### src/rtl/multicycle_ctrl_if.sv
// Control bundle between the multicycle sequencer and the shared RV64I datapath.
// The master (controller) consumes opcode/flags/handshake and drives every select and enable.
interface multicycle_ctrl_if #(
  parameter int CNT_W = 32
);
  logic [6:0]       opcode;
  logic             zero;
  logic             mem_ready;
  logic             mem_req;
  logic             mem_we;
  logic             iord;
  logic             ir_write;
  logic             pc_write;
  logic             pc_src;
  logic             reg_write;
  logic             mem_to_reg;
  logic             alu_src_a;
  logic [1:0]       alu_src_b;
  logic [1:0]       alu_op;
  logic [3:0]       state;
  logic             illegal;
  logic             bus_err;
  logic [CNT_W-1:0] instr_retired;

  modport master (
    input  opcode, zero, mem_ready,
    output mem_req, mem_we, iord, ir_write, pc_write, pc_src, reg_write,
           mem_to_reg, alu_src_a, alu_src_b, alu_op, state, illegal,
           bus_err, instr_retired
  );

  modport slave (
    output opcode, zero, mem_ready,
    input  mem_req, mem_we, iord, ir_write, pc_write, pc_src, reg_write,
           mem_to_reg, alu_src_a, alu_src_b, alu_op, state, illegal,
           bus_err, instr_retired
  );
endinterface

### src/rtl/multicycle_ctrl.sv
// Multicycle control FSM for a shared non-pipelined RV64I datapath: sequences
// fetch/decode/execute/memory/write-back, waits on memory with a timeout, counts retirements.
module multicycle_ctrl #(
  parameter int CNT_W       = 32,
  parameter int MEM_TIMEOUT = 16
) (
  input  logic               clk,
  input  logic               rst,
  multicycle_ctrl_if.master  bus
);

  localparam int WAIT_W = (MEM_TIMEOUT < 2) ? 1 : $clog2(MEM_TIMEOUT + 1);

  localparam logic [6:0] OP_R  = 7'b0110011;
  localparam logic [6:0] OP_I  = 7'b0010011;
  localparam logic [6:0] OP_LD = 7'b0000011;
  localparam logic [6:0] OP_ST = 7'b0100011;
  localparam logic [6:0] OP_BR = 7'b1100011;

  typedef enum logic [3:0] {
    FETCH    = 4'd0,
    DECODE   = 4'd1,
    MEM_ADDR = 4'd2,
    MEM_RD   = 4'd3,
    MEM_WB   = 4'd4,
    MEM_WR   = 4'd5,
    EXEC_R   = 4'd6,
    EXEC_I   = 4'd7,
    ALU_WB   = 4'd8,
    BRANCH   = 4'd9,
    HALT     = 4'd10
  } state_t;

  typedef struct packed {
    logic       mem_req;
    logic       mem_we;
    logic       iord;
    logic       pc_src;
    logic       reg_write;
    logic       mem_to_reg;
    logic       alu_src_a;
    logic [1:0] alu_src_b;
    logic [1:0] alu_op;
  } ctl_t;

  state_t              state_q;
  state_t              nxt;
  ctl_t                ctl_q;
  logic [WAIT_W-1:0]   wcnt;
  logic [CNT_W-1:0]    retired;
  logic                illegal_q;
  logic                bus_err_q;
  logic                set_illegal;
  logic                set_bus_err;
  logic                retire;
  logic                mem_wait;
  logic                timeout_hit;

  // Moore outputs of a state; registered against the next state so they line up with state_q.
  function automatic ctl_t decode_ctl(input state_t s);
    ctl_t c;
    c = '0;
    case (s)
      FETCH: begin
        c.mem_req   = 1'b1;
        c.alu_src_b = 2'b01;
      end
      DECODE: begin
        c.alu_src_b = 2'b10;
      end
      MEM_ADDR: begin
        c.alu_src_a = 1'b1;
        c.alu_src_b = 2'b10;
      end
      MEM_RD: begin
        c.mem_req = 1'b1;
        c.iord    = 1'b1;
      end
      MEM_WB: begin
        c.reg_write  = 1'b1;
        c.mem_to_reg = 1'b1;
      end
      MEM_WR: begin
        c.mem_req = 1'b1;
        c.mem_we  = 1'b1;
        c.iord    = 1'b1;
      end
      EXEC_R: begin
        c.alu_src_a = 1'b1;
        c.alu_op    = 2'b10;
      end
      EXEC_I: begin
        c.alu_src_a = 1'b1;
        c.alu_src_b = 2'b10;
        c.alu_op    = 2'b10;
      end
      ALU_WB: begin
        c.reg_write = 1'b1;
      end
      BRANCH: begin
        c.alu_src_a = 1'b1;
        c.alu_op    = 2'b01;
        c.pc_src    = 1'b1;
      end
      default: c = '0;
    endcase
    return c;
  endfunction

  always_comb begin
    nxt         = state_q;
    set_illegal = 1'b0;
    set_bus_err = 1'b0;
    retire      = 1'b0;
    mem_wait    = 1'b0;
    timeout_hit = 1'b0;
    case (state_q)
      FETCH: begin
        if (bus.mem_ready) nxt = DECODE;
        else               mem_wait = 1'b1;
      end
      DECODE: begin
        case (bus.opcode)
          OP_R:         nxt = EXEC_R;
          OP_I:         nxt = EXEC_I;
          OP_LD, OP_ST: nxt = MEM_ADDR;
          OP_BR:        nxt = BRANCH;
          default: begin
            nxt         = HALT;
            set_illegal = 1'b1;
          end
        endcase
      end
      MEM_ADDR: nxt = (bus.opcode == OP_LD) ? MEM_RD : MEM_WR;
      MEM_RD: begin
        if (bus.mem_ready) nxt = MEM_WB;
        else               mem_wait = 1'b1;
      end
      MEM_WB: begin
        nxt    = FETCH;
        retire = 1'b1;
      end
      MEM_WR: begin
        if (bus.mem_ready) begin
          nxt    = FETCH;
          retire = 1'b1;
        end else begin
          mem_wait = 1'b1;
        end
      end
      EXEC_R, EXEC_I: nxt = ALU_WB;
      ALU_WB, BRANCH: begin
        nxt    = FETCH;
        retire = 1'b1;
      end
      HALT: nxt = HALT;
      default: begin
        nxt         = HALT;
        set_illegal = 1'b1;
      end
    endcase
    // A ready on the limit cycle clears mem_wait, so a completing access always wins.
    if (mem_wait && (MEM_TIMEOUT != 0) && (wcnt == WAIT_W'(MEM_TIMEOUT))) begin
      timeout_hit = 1'b1;
      nxt         = HALT;
      set_bus_err = 1'b1;
    end
  end

  always_ff @(posedge clk) begin
    if (rst) begin
      state_q   <= FETCH;
      ctl_q     <= decode_ctl(FETCH);
      wcnt      <= '0;
      illegal_q <= 1'b0;
      bus_err_q <= 1'b0;
      retired   <= '0;
    end else begin
      state_q <= nxt;
      ctl_q   <= decode_ctl(nxt);
      wcnt    <= (mem_wait && !timeout_hit) ? wcnt + WAIT_W'(1) : '0;
      if (set_illegal) illegal_q <= 1'b1;
      if (set_bus_err) bus_err_q <= 1'b1;
      if (retire)      retired   <= retired + CNT_W'(1);
    end
  end

  // Enables are gated by rst so an access caught by reset never pulses a write.
  assign bus.mem_req    = ctl_q.mem_req   & ~rst;
  assign bus.mem_we     = ctl_q.mem_we    & ~rst;
  assign bus.reg_write  = ctl_q.reg_write & ~rst;
  assign bus.ir_write   = (state_q == FETCH) & bus.mem_ready & ~rst;
  assign bus.pc_write   = (((state_q == FETCH) & bus.mem_ready) |
                           ((state_q == BRANCH) & bus.zero)) & ~rst;
  assign bus.iord       = ctl_q.iord;
  assign bus.pc_src     = ctl_q.pc_src;
  assign bus.mem_to_reg = ctl_q.mem_to_reg;
  assign bus.alu_src_a  = ctl_q.alu_src_a;
  assign bus.alu_src_b  = ctl_q.alu_src_b;
  assign bus.alu_op     = ctl_q.alu_op;
  assign bus.state      = state_q;
  assign bus.illegal    = illegal_q;
  assign bus.bus_err    = bus_err_q;
  assign bus.instr_retired = retired;

endmodule
### src/flat_wrapper.sv
// flat-port wrapper written by rule: the top's interface ports become plain ports
module multicycle_ctrl_flat 
#(
  parameter int CNT_W       = 32,
  parameter int MEM_TIMEOUT = 16
)
  (clk, rst, bus_opcode, bus_zero, bus_mem_ready, bus_mem_req, bus_mem_we, bus_iord, bus_ir_write, bus_pc_write, bus_pc_src, bus_reg_write, bus_mem_to_reg, bus_alu_src_a, bus_alu_src_b, bus_alu_op, bus_state, bus_illegal, bus_bus_err, bus_instr_retired);
  multicycle_ctrl_if #(.CNT_W(CNT_W)) bus_i ();
  input  logic clk;
  input  logic rst;
  input wire logic [$bits(bus_i.opcode)-1:0] bus_opcode;
  input wire logic [$bits(bus_i.zero)-1:0] bus_zero;
  input wire logic [$bits(bus_i.mem_ready)-1:0] bus_mem_ready;
  output wire logic [$bits(bus_i.mem_req)-1:0] bus_mem_req;
  output wire logic [$bits(bus_i.mem_we)-1:0] bus_mem_we;
  output wire logic [$bits(bus_i.iord)-1:0] bus_iord;
  output wire logic [$bits(bus_i.ir_write)-1:0] bus_ir_write;
  output wire logic [$bits(bus_i.pc_write)-1:0] bus_pc_write;
  output wire logic [$bits(bus_i.pc_src)-1:0] bus_pc_src;
  output wire logic [$bits(bus_i.reg_write)-1:0] bus_reg_write;
  output wire logic [$bits(bus_i.mem_to_reg)-1:0] bus_mem_to_reg;
  output wire logic [$bits(bus_i.alu_src_a)-1:0] bus_alu_src_a;
  output wire logic [$bits(bus_i.alu_src_b)-1:0] bus_alu_src_b;
  output wire logic [$bits(bus_i.alu_op)-1:0] bus_alu_op;
  output wire logic [$bits(bus_i.state)-1:0] bus_state;
  output wire logic [$bits(bus_i.illegal)-1:0] bus_illegal;
  output wire logic [$bits(bus_i.bus_err)-1:0] bus_bus_err;
  output wire logic [$bits(bus_i.instr_retired)-1:0] bus_instr_retired;
  assign bus_i.opcode = bus_opcode;
  assign bus_i.zero = bus_zero;
  assign bus_i.mem_ready = bus_mem_ready;
  assign bus_mem_req = bus_i.mem_req;
  assign bus_mem_we = bus_i.mem_we;
  assign bus_iord = bus_i.iord;
  assign bus_ir_write = bus_i.ir_write;
  assign bus_pc_write = bus_i.pc_write;
  assign bus_pc_src = bus_i.pc_src;
  assign bus_reg_write = bus_i.reg_write;
  assign bus_mem_to_reg = bus_i.mem_to_reg;
  assign bus_alu_src_a = bus_i.alu_src_a;
  assign bus_alu_src_b = bus_i.alu_src_b;
  assign bus_alu_op = bus_i.alu_op;
  assign bus_state = bus_i.state;
  assign bus_illegal = bus_i.illegal;
  assign bus_bus_err = bus_i.bus_err;
  assign bus_instr_retired = bus_i.instr_retired;
  multicycle_ctrl #(.CNT_W(CNT_W), .MEM_TIMEOUT(MEM_TIMEOUT)) u_core (.clk(clk), .rst(rst), .bus(bus_i));
endmodule
### config.mk
export PLATFORM = ihp-sg13g2
export DESIGN_NAME = multicycle_ctrl_flat
export DESIGN_NICKNAME = d
export VERILOG_FILES = /design/src/rtl/multicycle_ctrl_if.sv /design/src/rtl/multicycle_ctrl.sv /design/src/flat_wrapper.sv
export SDC_FILE = /design/constraint.sdc
export NUM_CORES = 1
export LEC_CHECK = 0
export ABC_AREA = 1
export BUFFER_PORTS_ARGS = -buffer_cell sg13g2_buf_1
export CAP_MARGIN = 20
export CORE_MARGIN = 18
export CORE_UTILIZATION = 59
export CTS_BUF_LIST = sg13g2_buf_16
export DETAILED_ROUTE_END_ITERATION = 8
export HOLD_SLACK_MARGIN = 0.08
export PLACE_DENSITY = 0.84
export RECOVER_POWER = 50
export SETUP_SLACK_MARGIN = 0.05
export SYNTH_ARGS = -nofsm -noshare
export SYNTH_HDL_FRONTEND = slang
export SYNTH_SLANG_ARGS = --single-unit
### constraint.sdc
create_clock -name clk -period 3.7 [get_ports clk]
set_input_delay 0.74 -clock clk [delete_from_list [all_inputs] [get_ports clk]]
set_output_delay 0.74 -clock clk [all_outputs]
set_load 0.01 [all_outputs]
==> results of run 1 <==
-- power breakdown --
| part | switching (µW) | internal (µW) |
|---|---|---|
| clock network | 163 | 355 |
| logic | 57.7 | 28.3 |
| registers | 7.63 | 816 |
| total | 229 | 1200 |
-- cell type report --
| class | count | area (µm²) |
|---|---|---|
| Timing Repair Buffer | 67 | 486 |
| Multi-Input combinational cell | 205 | 1770 |
| Inverter | 45 | 263 |
| Clock buffer | 9 | 408 |
| Tie cell | 54 | 392 |
| Sequential cell | 54 | 2650 |
| Fill cell | 342 | 1790 |
| Clock inverter | 2 | 10.9 |
-- cells by family (layout without fill, tap and decap cells) --
kind of cell,after synthesis,in the layout,synth area share (%)
AOI/OAI and AO/OA,25,25,4.96
xor gates and xnor gates,1,1,0.305
buffers and inverters,54,123,6.91
DFF,54,54,55.6
other,1,54,0.153
and+or+nand+nor,179,179,32.0
-- metal layers --
layer   vias up  GRT usage, %  part of all wire [%]
Metal1     1240             -                     -
Metal2     1002          20.9                    58
Metal3       23          11.0                    41
Metal4        0             0                   1.2
Metal5        -             0                     0
-- cells in the final DEF (no fill, tap or decap), types with 4 or more instances in the layout --
cell	count
a21oi_1	19
buf_1	67
buf_16	9
dfrbpq_1	54
inv_1	41
inv_2	4
nand2_1	34
nand2b_1	4
nand3_1	17
nand4_1	4
nor2_1	55
nor2b_1	12
nor3_1	40
o21ai_1	4
tiehi	54
-- critical path, stage by stage --
cell and delay [ns]:
buf_1 0.12, buf_1 0.18, buf_1 0.18, nor2_1 0.07
buf_1 0.09
-- Yosys cell counts, drive strengths merged --
cell type / instances / area share (%)
dfrbpq: 54 / 56
nor4: 1 / 0.23
nand2b: 5 / 1.1
tiehi: 1 / 0.15
nor2b: 13 / 2.6
nor2: 57 / 8.9
nand4: 4 / 0.92
a21oi: 19 / 3.6
nand3: 17 / 3.2
nand3b: 1 / 0.27
nor3: 43 / 8.7
xnor2: 1 / 0.31
o21ai: 4 / 0.76
and4: 1 / 0.31
and2: 1 / 0.19
a221oi: 1 / 0.31
a21o: 1 / 0.27
nand2: 36 / 5.7
inv: 45 / 5.5
buf: 9 / 1.4
-- final timing paths --
kind | depth (start not counted) | slack (ns) | start | to
setup / recovery | 5 | 1.58 | rst | bus_ir_write
hold / removal | 1 | 0.27 | u_core.wcnt[0]$_SDFF_PP0_ | u_core.wcnt[0]$_SDFF_PP0_
setup reg to reg | 11 | 2.04 | u_core.bus.state[2]$_SDFF_PP0_ | u_core.bus.instr_retired[31]$_SDFFE_PP0P_
hold reg to reg | 1 | 0.27 | u_core.wcnt[0]$_SDFF_PP0_ | u_core.wcnt[0]$_SDFF_PP0_
-- stage by stage --
step	util, %	instance area (µm²)	hold WS (ns)	instances
2_1_floorplan	-	5140	0.246	367
3_3_place_gp	71.6	5560	0.257	425
3_5_place_dp	71.6	5560	0.259	425
4_1_cts	77.0	5980	0.266	436
5_1_grt	77.0	5970	0.276	436
6_report	77.0	5970	0.266	436
==> results by group, run 1 <==
Min path
  • Worst hold path class: register to register

Global routing
  • Initial antenna violation count: 0
  • Remaining Overflow, GRT: 0
  • Vias in the first global route: 2276
  • Global-route wire length before repair: 13600 µm
  • Largest net degree at the start of global routing: 9
  • Gr usage total: 7.66%

Timing
  • Slew Limit Headroom: 90.1%
  • Final setup vio count: 0
  • Max-fanout violation count: 0
  • Post-Route Setup TNS: 0 ns
  • RSZ-0062 raised after global routing: false
  • Slew @ Worst Pin: 0.248 ns
  • FMAX: 471 MHz
  • Max-slew violations: 0
  • Final Worst Setup Slack: 1.58 ns
  • Fin crit share: 57.4%
  • Fin. Hold Viols: 0
  • Crit path time final: 2.12 ns
  • Final Skew: 0.00238 ns

Drt
  • Metal2 wire length: 4830 µm
  • TritonRoute pass-1 iters: 4
  • Metal4 Wirelength: 99 µm
  • Final wirelength: 8330 µm
  • Drt via density: 5.19
  • # DRC: 0
  • Vias: 2265
  • Wirelength per Cell: 19.1 µm
  • Metal3 WL: 3400 µm
  • Antenna-violating nets left: 0
  • 1st-iter DRT viols: 155

Worst setup path
  • Worst EP required: 2.96 ns
  • CP Class: input pin to primary output
  • CP max FO: 8
  • CP arrival: 1.38 ns
  • Crit path launch type: input pin
  • Endpoint type of the worst setup path: primary output

Clock network
  • Clock-pin slew on the worst setup and hold paths: 0.02 ns
  • Buffer count from post-CTS setup fixing: 0
  • Skew-Pair Late Insertion Delay: 0.16 ns
  • Post-CTS Hold Buffers: 0
  • Max clock buf depth: 2
  • Clk sinks: 54
  • CTS-repair resized insts: 0
  • Root Driver: buf_16
  • CTS tree: done
  • Num CTS Buffers: 9
  • # H-tree levels: 3

Place
  • GP Congestion: 0.500
  • DP Wirelength: 6670 µm
  • Pre-CTS setup slack: 1.55 ns
  • IO Port Bufs: 61

Yosys
  • Avg Cell Area, Syn: 15.1 µm²
  • Post-synthesis cell count: 314
  • Sequential area share after synthesis: 55.6%
  • Post-synth cell types: 27
  • Yosys warns: 1
  • Synth Register Bits: 54
  • Post-synthesis cell area: 4750 µm²

Die
  • TAP cells: 0
  • Height of the die: 126 µm
  • # rows: 23
  • Die Span X: 126 µm
  • Area of the die: 15800 µm²
  • I/O pin count: 62
  • Core area: 7760 µm²
  • Starting Density: 61.2%

Pwr
  • Pwr Total: 1430 µW
  • Pwr dens: 239 nW/µm²
  • Leak: 0.144 µW
  • Peak VDD IR: 2580 µV

Cells and area
  • Fraction of layout cells with a size suffix above 1: 5.50%
  • Largest register FFs: 32
  • N_diodes: 0
  • Fin nets: 447
  • Synth-to-layout area growth: 25.7%

Run
  • Max cap viols: 0

Run status
  • Status: finished clean
No activity file was read; power rests on OpenSTA's default activity.
==> run 2, diff against run 1 <==
--- a/config.mk
+++ b/config.mk
@@ -5,15 +5,15 @@
 export SDC_FILE = /design/constraint.sdc
 export NUM_CORES = 1
 export LEC_CHECK = 0
-export ABC_AREA = 1
+export ABC_AREA = 0
 export BUFFER_PORTS_ARGS = -buffer_cell sg13g2_buf_1
 export CAP_MARGIN = 20
 export CORE_MARGIN = 18
-export CORE_UTILIZATION = 59
+export CORE_UTILIZATION = 56
 export CTS_BUF_LIST = sg13g2_buf_16
 export DETAILED_ROUTE_END_ITERATION = 8
 export HOLD_SLACK_MARGIN = 0.08
-export PLACE_DENSITY = 0.84
+export PLACE_DENSITY = 0.79
 export RECOVER_POWER = 50
 export SETUP_SLACK_MARGIN = 0.05
 export SYNTH_ARGS = -nofsm -noshare
==> constraint.sdc (replaced) <==
create_clock -name clk -period 2.15 [get_ports clk]
set_input_delay 0.43 -clock clk [delete_from_list [all_inputs] [get_ports clk]]
set_output_delay 0.43 -clock clk [all_outputs]
set_load 0.01 [all_outputs]
==> results by group, run 2 <==
Clock network
  • Clk sinks: 54 (unchanged)
  • CTS-repair resized insts: 0 (unchanged)
  • Max clock buf depth: 2 (unchanged)
  • # H-tree levels: 3 (unchanged)
  • Root Driver: buf_16
  • Buffer count from post-CTS setup fixing: 0 (unchanged)
  • Post-CTS Hold Buffers: 0 (unchanged)
  • Num CTS Buffers: 9 (unchanged)
  • Skew-Pair Late Insertion Delay: 0.16 ns (about the same)
  • CTS tree: done
  • Clock-pin slew on the worst setup and hold paths: 0.02 ns (about the same)

Yosys
  • Commonest cells post-synth: dfrbpq_1 (54), nor2_1 (50), xor2_1 (20), nand3_1 (19)
  • Largest area contributor in the netlist: dfrbpq_1
  • Synth Register Bits: 54 (unchanged)
  • Predominant post-synthesis flop cell: dfrbpq_1
  • Post-synth top area share: 49.9% (-5.8 points)
  • Sequential area share after synthesis: 49.9% (-5.8 points)
  • Post-synth cell types: 34 (+26%)
  • Yosys warns: 1 (unchanged)
  • Post-synthesis cell area: 5300 µm² (+12%)
  • Main area contributors after synthesis: dfrbpq_1 (50%), nor2_1 (6.8%), xor2_1 (5.5%)
  • Count leader, synth: dfrbpq_1
  • Post-synthesis cell count: 319 (+1.6%)
  • Avg Cell Area, Syn: 16.6 µm² (+9.8%)

Die
  • # rows: 25 (+8.7%)
  • Height of the die: 133 µm (+6.0%)
  • Core area: 9160 µm² (+18%)
  • Die Span X: 133 µm (+6.0%)
  • Area of the die: 17800 µm² (+12%)
  • TAP cells: 0 (unchanged)
  • Starting Density: 57.9% (-3.4 points)
  • I/O pin count: 62 (unchanged)

Cells and area
  • Largest register FFs: 32 (unchanged)
  • Final instance area: 6430 µm² (+7.6%)
  • Fin nets: 451 (+0.89%)
  • Leading cell type in the layout, fill and taps excluded: buf_1
  • Most frequent cells in the layout: buf_1 (79), dfrbpq_1 (54), tiehi (54), nor2_1 (50), xor2_1 (20)
  • Finished Core Util: 70.2% (-6.8 points)
  • Fraction of layout cells with a size suffix above 1: 3.18% (-2.3 points)
  • Post-Layout Cell Count: 440 (+0.92%)
  • N_diodes: 0 (unchanged)
  • Synth-to-layout area growth: 21.3%

Drt
  • Wirelength per Cell: 20.2 µm (+5.7%)
  • Metal4 Wirelength: 275 µm (+180%)
  • Metal2 wire length: 4890 µm (+1.4%)
  • Final wirelength: 8890 µm (+6.7%)
  • Antenna-violating nets left: 0 (unchanged)
  • TritonRoute pass-1 iters: 6 (+2)
  • Top sig layer: Metal4
  • Vias: 2353 (+3.9%)
  • Metal3 WL: 3720 µm (+9.2%)
  • Drt via density: 5.35 (+2.9%)
  • 1st-iter DRT viols: 133 (-14%)
  • # DRC: 0 (unchanged)

Worst setup path
  • CP arrival: 1.68 ns (+0.30 ns)
  • Endpoint type of the worst setup path: register
  • Critical path origin: u_core.bus.state[2]$_SDFF_PP0_
  • CP Class: register to register
  • CP max FO: 8 (unchanged)
  • Critical path's top delay family: simple AND/OR/NAND/NOR gates
  • Critical R2R Launch: u_core.bus.state[2]$_SDFF_PP0_
  • Crit path launch type: register
  • Bufs and invs on worst path: 0 (-4)
  • CP Cell Sequence: or2_1 > nor4_1 > nand3_1 > and2_1 > or3_1 > nor2_1
  • CP max stage cell: nor4_1
  • Worst path max stage delay: 0.42 ns (+0.24 ns)
  • Worst EP required: 2.18 ns (-0.78 ns)

Place
  • DP Wirelength: 7100 µm (+6.4%)
  • IO Port Bufs: 61 (unchanged)
  • Placed cell count: 429 (+0.94%)
  • GP Congestion: 0.549 (+9.8%)
  • Placed cell areas: 6020 µm² (+8.3%)

Timing
  • Final setup vio count: 0 (unchanged)
  • Post-Route Setup TNS: 0 ns (unchanged)
  • Fin. Hold Viols: 0 (unchanged)
  • Max-slew violations: 0 (unchanged)
  • FMAX: 605 MHz
  • Slew @ Worst Pin: 0.449 ns (+0.202 ns)
  • Crit path time final: 1.65 ns
  • Final Skew: 0.00295 ns (+0.000569 ns)
  • Max-fanout violation count: 0 (unchanged)
  • Slew Limit Headroom: 82.1% (-8.0 points)
  • Fin crit share: 76.9%
  • RSZ-0062 raised after global routing: false

Pwr
  • Leak: 0.199 µW (+39%)
  • Psw: 390 µW (+71%)
  • Sequential share of power: 57.3% (-0.4 points)
  • Switching Fraction: 15.8% (-0.22 points)
  • Clock share of power: 35.6% (-0.7 points)
  • Peak VDD IR: 3880 µV (+51%)
  • Pwr dens: 384 nW/µm² (+61%)
  • Pwr Total: 2470 µW (+73%)
  • Internal cell power: 2080 µW (+73%)
  • Gate power share: 7.1% (+1.1 points)

Run status
  • Status: finished clean

Global routing
  • Remaining Overflow, GRT: 0 (unchanged)
  • Initial antenna violation count: 0 (unchanged)
  • Gr usage total: 7.28% (-0.38 points)
  • Global-route wire length before repair: 14600 µm (+6.8%)
  • Vias in the first global route: 2381 (+4.6%)
  • Largest net degree at the start of global routing: 9 (unchanged)

Run
  • Max cap viols: 0 (unchanged)

Min path
  • Hold Crit Start: u_core.bus.bus_err$_SDFFE_PP0P_
  • Worst hold path class: register to register
-- run 2: cell types whose count changed in the layout (fill, tap and decap cells not counted), moves of 7 or more --
| cell | previous run | this run |
|---|---|---|
| buf_1 | 67 | 79 |
| xor2_1 | 0 | 20 |
| inv_1 | 41 | 12 |
| nor4_1 | 1 | 9 |
| a21oi_1 | 19 | 10 |
| nor3_1 | 40 | 10 |
| xnor2_1 | 1 | 15 |
| nand4_1 | 4 | 14 |
| nand2_1 | 34 | 15 |
| and2_1 | 1 | 11 |
| o21ai_1 | 4 | 11 |
-- run 2: power groups by stage --
stage | logic (µW) | clock network (µW) | registers (µW)
after floorplan | 128 | 0 | 1430
after global placement | 170 | 0 | 1420
after detailed placement | 174 | 0 | 1430
after CTS | 176 | 899 | 1410
after global routing | 198 | 936 | 1420
final | 176 | 880 | 1420
-- run 2: cells by family (layout without fill, tap and decap cells) --
group / after synthesis / count (layout) / share of synthesized area, %
compound gates: 28 / 28 / 5.23
buf+inv: 33 / 101 / 5.68
flops: 54 / 54 / 49.9
other cells: 1 / 54 / 0.137
simple gates: 167 / 167 / 29.1
xor+xnor: 35 / 35 / 9.58
mux: 1 / 1 / 0.342
-- run 2: per-stage QoR --
stage | setup slack (ns) | hold WS (ns)
floorplan | 0.732 | 0.291
CTS | 0.524 | 0.301
global placement | 0.420 | 0.279
detailed placement | 0.378 | 0.294
global route | 0.309 | 0.316
finish | 0.498 | 0.294
-- run 2: per-layer routing --
metal | track usage [%] | vias up
Metal2 | 19.6 | 985
Metal5 | 0 | -
Metal3 | 10.7 | 53
Metal1 | - | 1315
Metal4 | 0 | 0
-- run 2: final timing paths --
| check | cells past startpoint | slack, ns | end |
|---|---|---|---|
| max reg2reg | 6 | 0.50 | u_core.ctl_q[9]$_SDFF_PP0_ |
| min | 2 | 0.29 | u_core.bus.bus_err$_SDFFE_PP0P_ |
| min reg2reg | 2 | 0.29 | u_core.bus.bus_err$_SDFFE_PP0P_ |
| max | 6 | 0.50 | u_core.ctl_q[9]$_SDFF_PP0_ |
-- run 2: layout make-up --
type / count / area [µm²]
fillers: 452 / 2730
inverters: 10 / 54.4
flip-flops and latches: 54 / 2650
clock inverters: 2 / 10.9
multi-input cells: 231 / 2340
tie cells: 54 / 392
repair buffers: 80 / 582
clock buffers: 9 / 408
-- run 2: worst reg2reg max path, stage by stage, from the launching register on --
cell	delay (ns)
dfrbpq_1	0.23
or2_1	0.19
nor4_1	0.42
nand3_1	0.29
and2_1	0.16
or3_1	0.17
nor2_1	0.07
==> run 3, diff against run 2 <==
==> constraint.sdc (replaced) <==
create_clock -name clk -period 1.6 [get_ports clk]
set_input_delay 0.32 -clock clk [delete_from_list [all_inputs] [get_ports clk]]
set_output_delay 0.32 -clock clk [all_outputs]
set_load 0.01 [all_outputs]
==> results by group, run 3 (synthesis results as in run 2) <==
Worst setup path
  • R2r setup slk: 0.18 ns (-0.32 ns)
  • Endpoint type of the worst setup path: register
  • CP Class: register to register
  • Crit path launch type: register
  • CP max FO: 7 (-1)
  • Worst path max stage delay: 0.22 ns (-0.20 ns)
  • RR Endpoint: u_core.bus.instr_retired[25]$_SDFFE_PP0P_
  • CP Cell Sequence: and3_2 > and4_1 > and3_1 > nand4_1 > buf_1 > or3_1 > a21oi_1
  • Worst EP required: 1.64 ns (-0.54 ns)
  • CP max stage cell: dfrbpq_1
  • CP arrival: 1.46 ns (-0.22 ns)
  • Reg2Reg Depth: 7 (+1)
  • Bufs and invs on worst path: 1 (+1)
  • Critical path's top delay family: simple AND/OR/NAND/NOR gates
  • Critical R2R Launch: u_core.bus.instr_retired[3]$_SDFFE_PP0P_

Run status
  • Status: finished clean

Timing
  • Final Worst Setup Slack: 0.177 ns (-0.321 ns)
  • FMAX: 703 MHz (+16%)
  • RSZ-0062 raised after global routing: false
  • Fin. Hold Viols: 0 (unchanged)
  • Final setup vio count: 0 (unchanged)
  • Fin crit share: 89.0% (+12 points)
  • Slew Limit Headroom: 84.8% (+2.8 points)
  • Crit path time final: 1.42 ns (-0.229 ns)
  • Max-fanout violation count: 0 (unchanged)
  • Post-Route Setup TNS: 0 ns (unchanged)
  • Max-slew violations: 0 (unchanged)
  • Final Skew: 0.00467 ns (+0.00172 ns)
  • Slew @ Worst Pin: 0.380 ns (-0.0691 ns)

Clock network
  • Clock-pin slew on the worst setup and hold paths: 0.02 ns (about the same)
  • CTS tree: done
  • Buffer count from post-CTS setup fixing: 0 (unchanged)
  • # H-tree levels: 3 (unchanged)
  • Num CTS Buffers: 9 (unchanged)
  • Max clock buf depth: 2 (unchanged)
  • CTS-repair resized insts: 0 (unchanged)
  • Clk sinks: 54 (unchanged)
  • Root Driver: buf_16
  • Skew-Pair Late Insertion Delay: 0.16 ns (about the same)
  • Post-CTS Hold Buffers: 0 (unchanged)

Die
  • TAP cells: 0 (unchanged)
  • Area of the die: 17800 µm² (unchanged)
  • Core area: 9160 µm² (unchanged)
  • Die Span X: 133 µm (unchanged)
  • I/O pin count: 62 (unchanged)
  • # rows: 25 (unchanged)
  • Height of the die: 133 µm (unchanged)
  • Starting Density: 57.9% (unchanged)

Min path
  • Hold Crit Start: u_core.bus.bus_err$_SDFFE_PP0P_
  • Worst hold stages: 2 (unchanged)
  • Worst hold path class: register to register
  • Worst Hold Path EP: u_core.bus.bus_err$_SDFFE_PP0P_

Drt
  • Antenna-violating nets left: 0 (unchanged)
  • Drt via density: 5.48 (+2.4%)
  • Vias: 2476 (+5.2%)
  • TritonRoute pass-1 iters: 4 (-2)
  • Final wirelength: 9380 µm (+5.5%)
  • Wirelength per Cell: 20.7 µm (+2.7%)
  • # DRC: 0 (unchanged)
  • 1st-iter DRT viols: 151 (+14%)

Run
  • Max cap viols: 0 (unchanged)

Pwr
  • Leak: 0.190 µW (-4.7%)
  • Pwr dens: 511 nW/µm² (+33%)
  • Peak VDD IR: 3400 µV (-12%)

Cells and area
  • Leading cell type in the layout, fill and taps excluded: buf_1
  • Most frequent cells in the layout: buf_1 (89), dfrbpq_1 (54), tiehi (54), nor2_1 (50), xor2_1 (20)
  • Largest register FFs: 32 (unchanged)
  • Fillers: 448 (-0.88%)
  • Reg area: 2650 µm² (unchanged)
  • N_diodes: 0 (unchanged)
  • Multi-input logic area: 2350 µm² (+0.47%)
  • Fraction of layout cells with a size suffix above 1: 3.76% (+0.58 points)
  • Fin nets: 463 (+2.7%)
  • Synth-to-layout area growth: 23.3%

Global routing
  • Global-route wire length before repair: 15400 µm (+5.9%)
  • Gr usage total: 7.72% (+0.44 points)
  • Largest net degree at the start of global routing: 9 (unchanged)
  • Initial antenna violation count: 0 (unchanged)
  • Remaining Overflow, GRT: 0 (unchanged)
  • Vias in the first global route: 2506 (+5.2%)

Place
  • IO Port Bufs: 61 (unchanged)
  • Pre-CTS setup slack: 0.128 ns (-0.250 ns)
  • DP Wirelength: 7540 µm (+6.3%)
  • GP Congestion: 0.542 (-1.2%)
## run 3: layer usage
layer	vias to the layer above	GRT usage [%]	wire length, µm
Metal4	0	0	263
Metal2	1079	21.6	5290
Metal1	1341	-	-
Metal3	56	10.7	3820
Metal5	-	0	0
## run 3: area by class of cell
class / count / area share [%]
sequential: 54 / 40.5
multi-input combinational: 231 / 35.9
tie: 54 / 6.00
clock buffer: 9 / 6.24
inverter: 10 / 0.833
clock inverter: 2 / 0.167
timing repair buffer: 92 / 10.4
## run 3: worst max-delay path by stage
stage | start | endpoint | cells past startpoint
5_1_grt | u_core.bus.state[1]$_SDFF_PP0_ | u_core.bus.iord$_SDFF_PP0_ | 5
6_report | u_core.bus.instr_retired[3]$_SDFFE_PP0P_ | u_core.bus.instr_retired[25]$_SDFFE_PP0P_ | 7
4_1_cts | u_core.bus.instr_retired[3]$_SDFFE_PP0P_ | u_core.bus.instr_retired[22]$_SDFFE_PP0P_ | 7
2_1_floorplan | u_core.bus.instr_retired[3]$_SDFFE_PP0P_ | u_core.bus.instr_retired[24]$_SDFFE_PP0P_ | 8
3_5_place_dp | bus_opcode[2] | u_core.bus.alu_src_b[1]$_SDFF_PP0_ | 8
3_3_place_gp | bus_mem_ready | u_core.bus.instr_retired[4]$_SDFFE_PP0P_ | 9
## run 3: tightest hold or removal path: cells and delay by family, from the launching register on
kind / cells / cell delay (ns)
compound gates: 1 / 0.05
buf+inv: 1 / 0.03
flops: 1 / 0.17
## run 3: stage by stage
stage                     total power [µW]  instances  utilization (%)  hold slack, ns  area [µm²]
after floorplan                       2090        372                -           0.291        5690
after global placement                2150        440             66.6           0.284        6110
after detailed placement              2160        440             66.6           0.294        6110
after CTS                             3360        451             71.2           0.301        6520
after global routing                  3440        452             71.3           0.319        6540
final                                 3340        452             71.3           0.294        6540
## run 3: power breakdown
part | switching [µW] | total, µW | internal (µW)
combinational | 146 | 242 | 95.5
sequential | 20.4 | 1900 | 1880
clock | 372 | 1190 | 821
total | 539 | 3340 | 2800
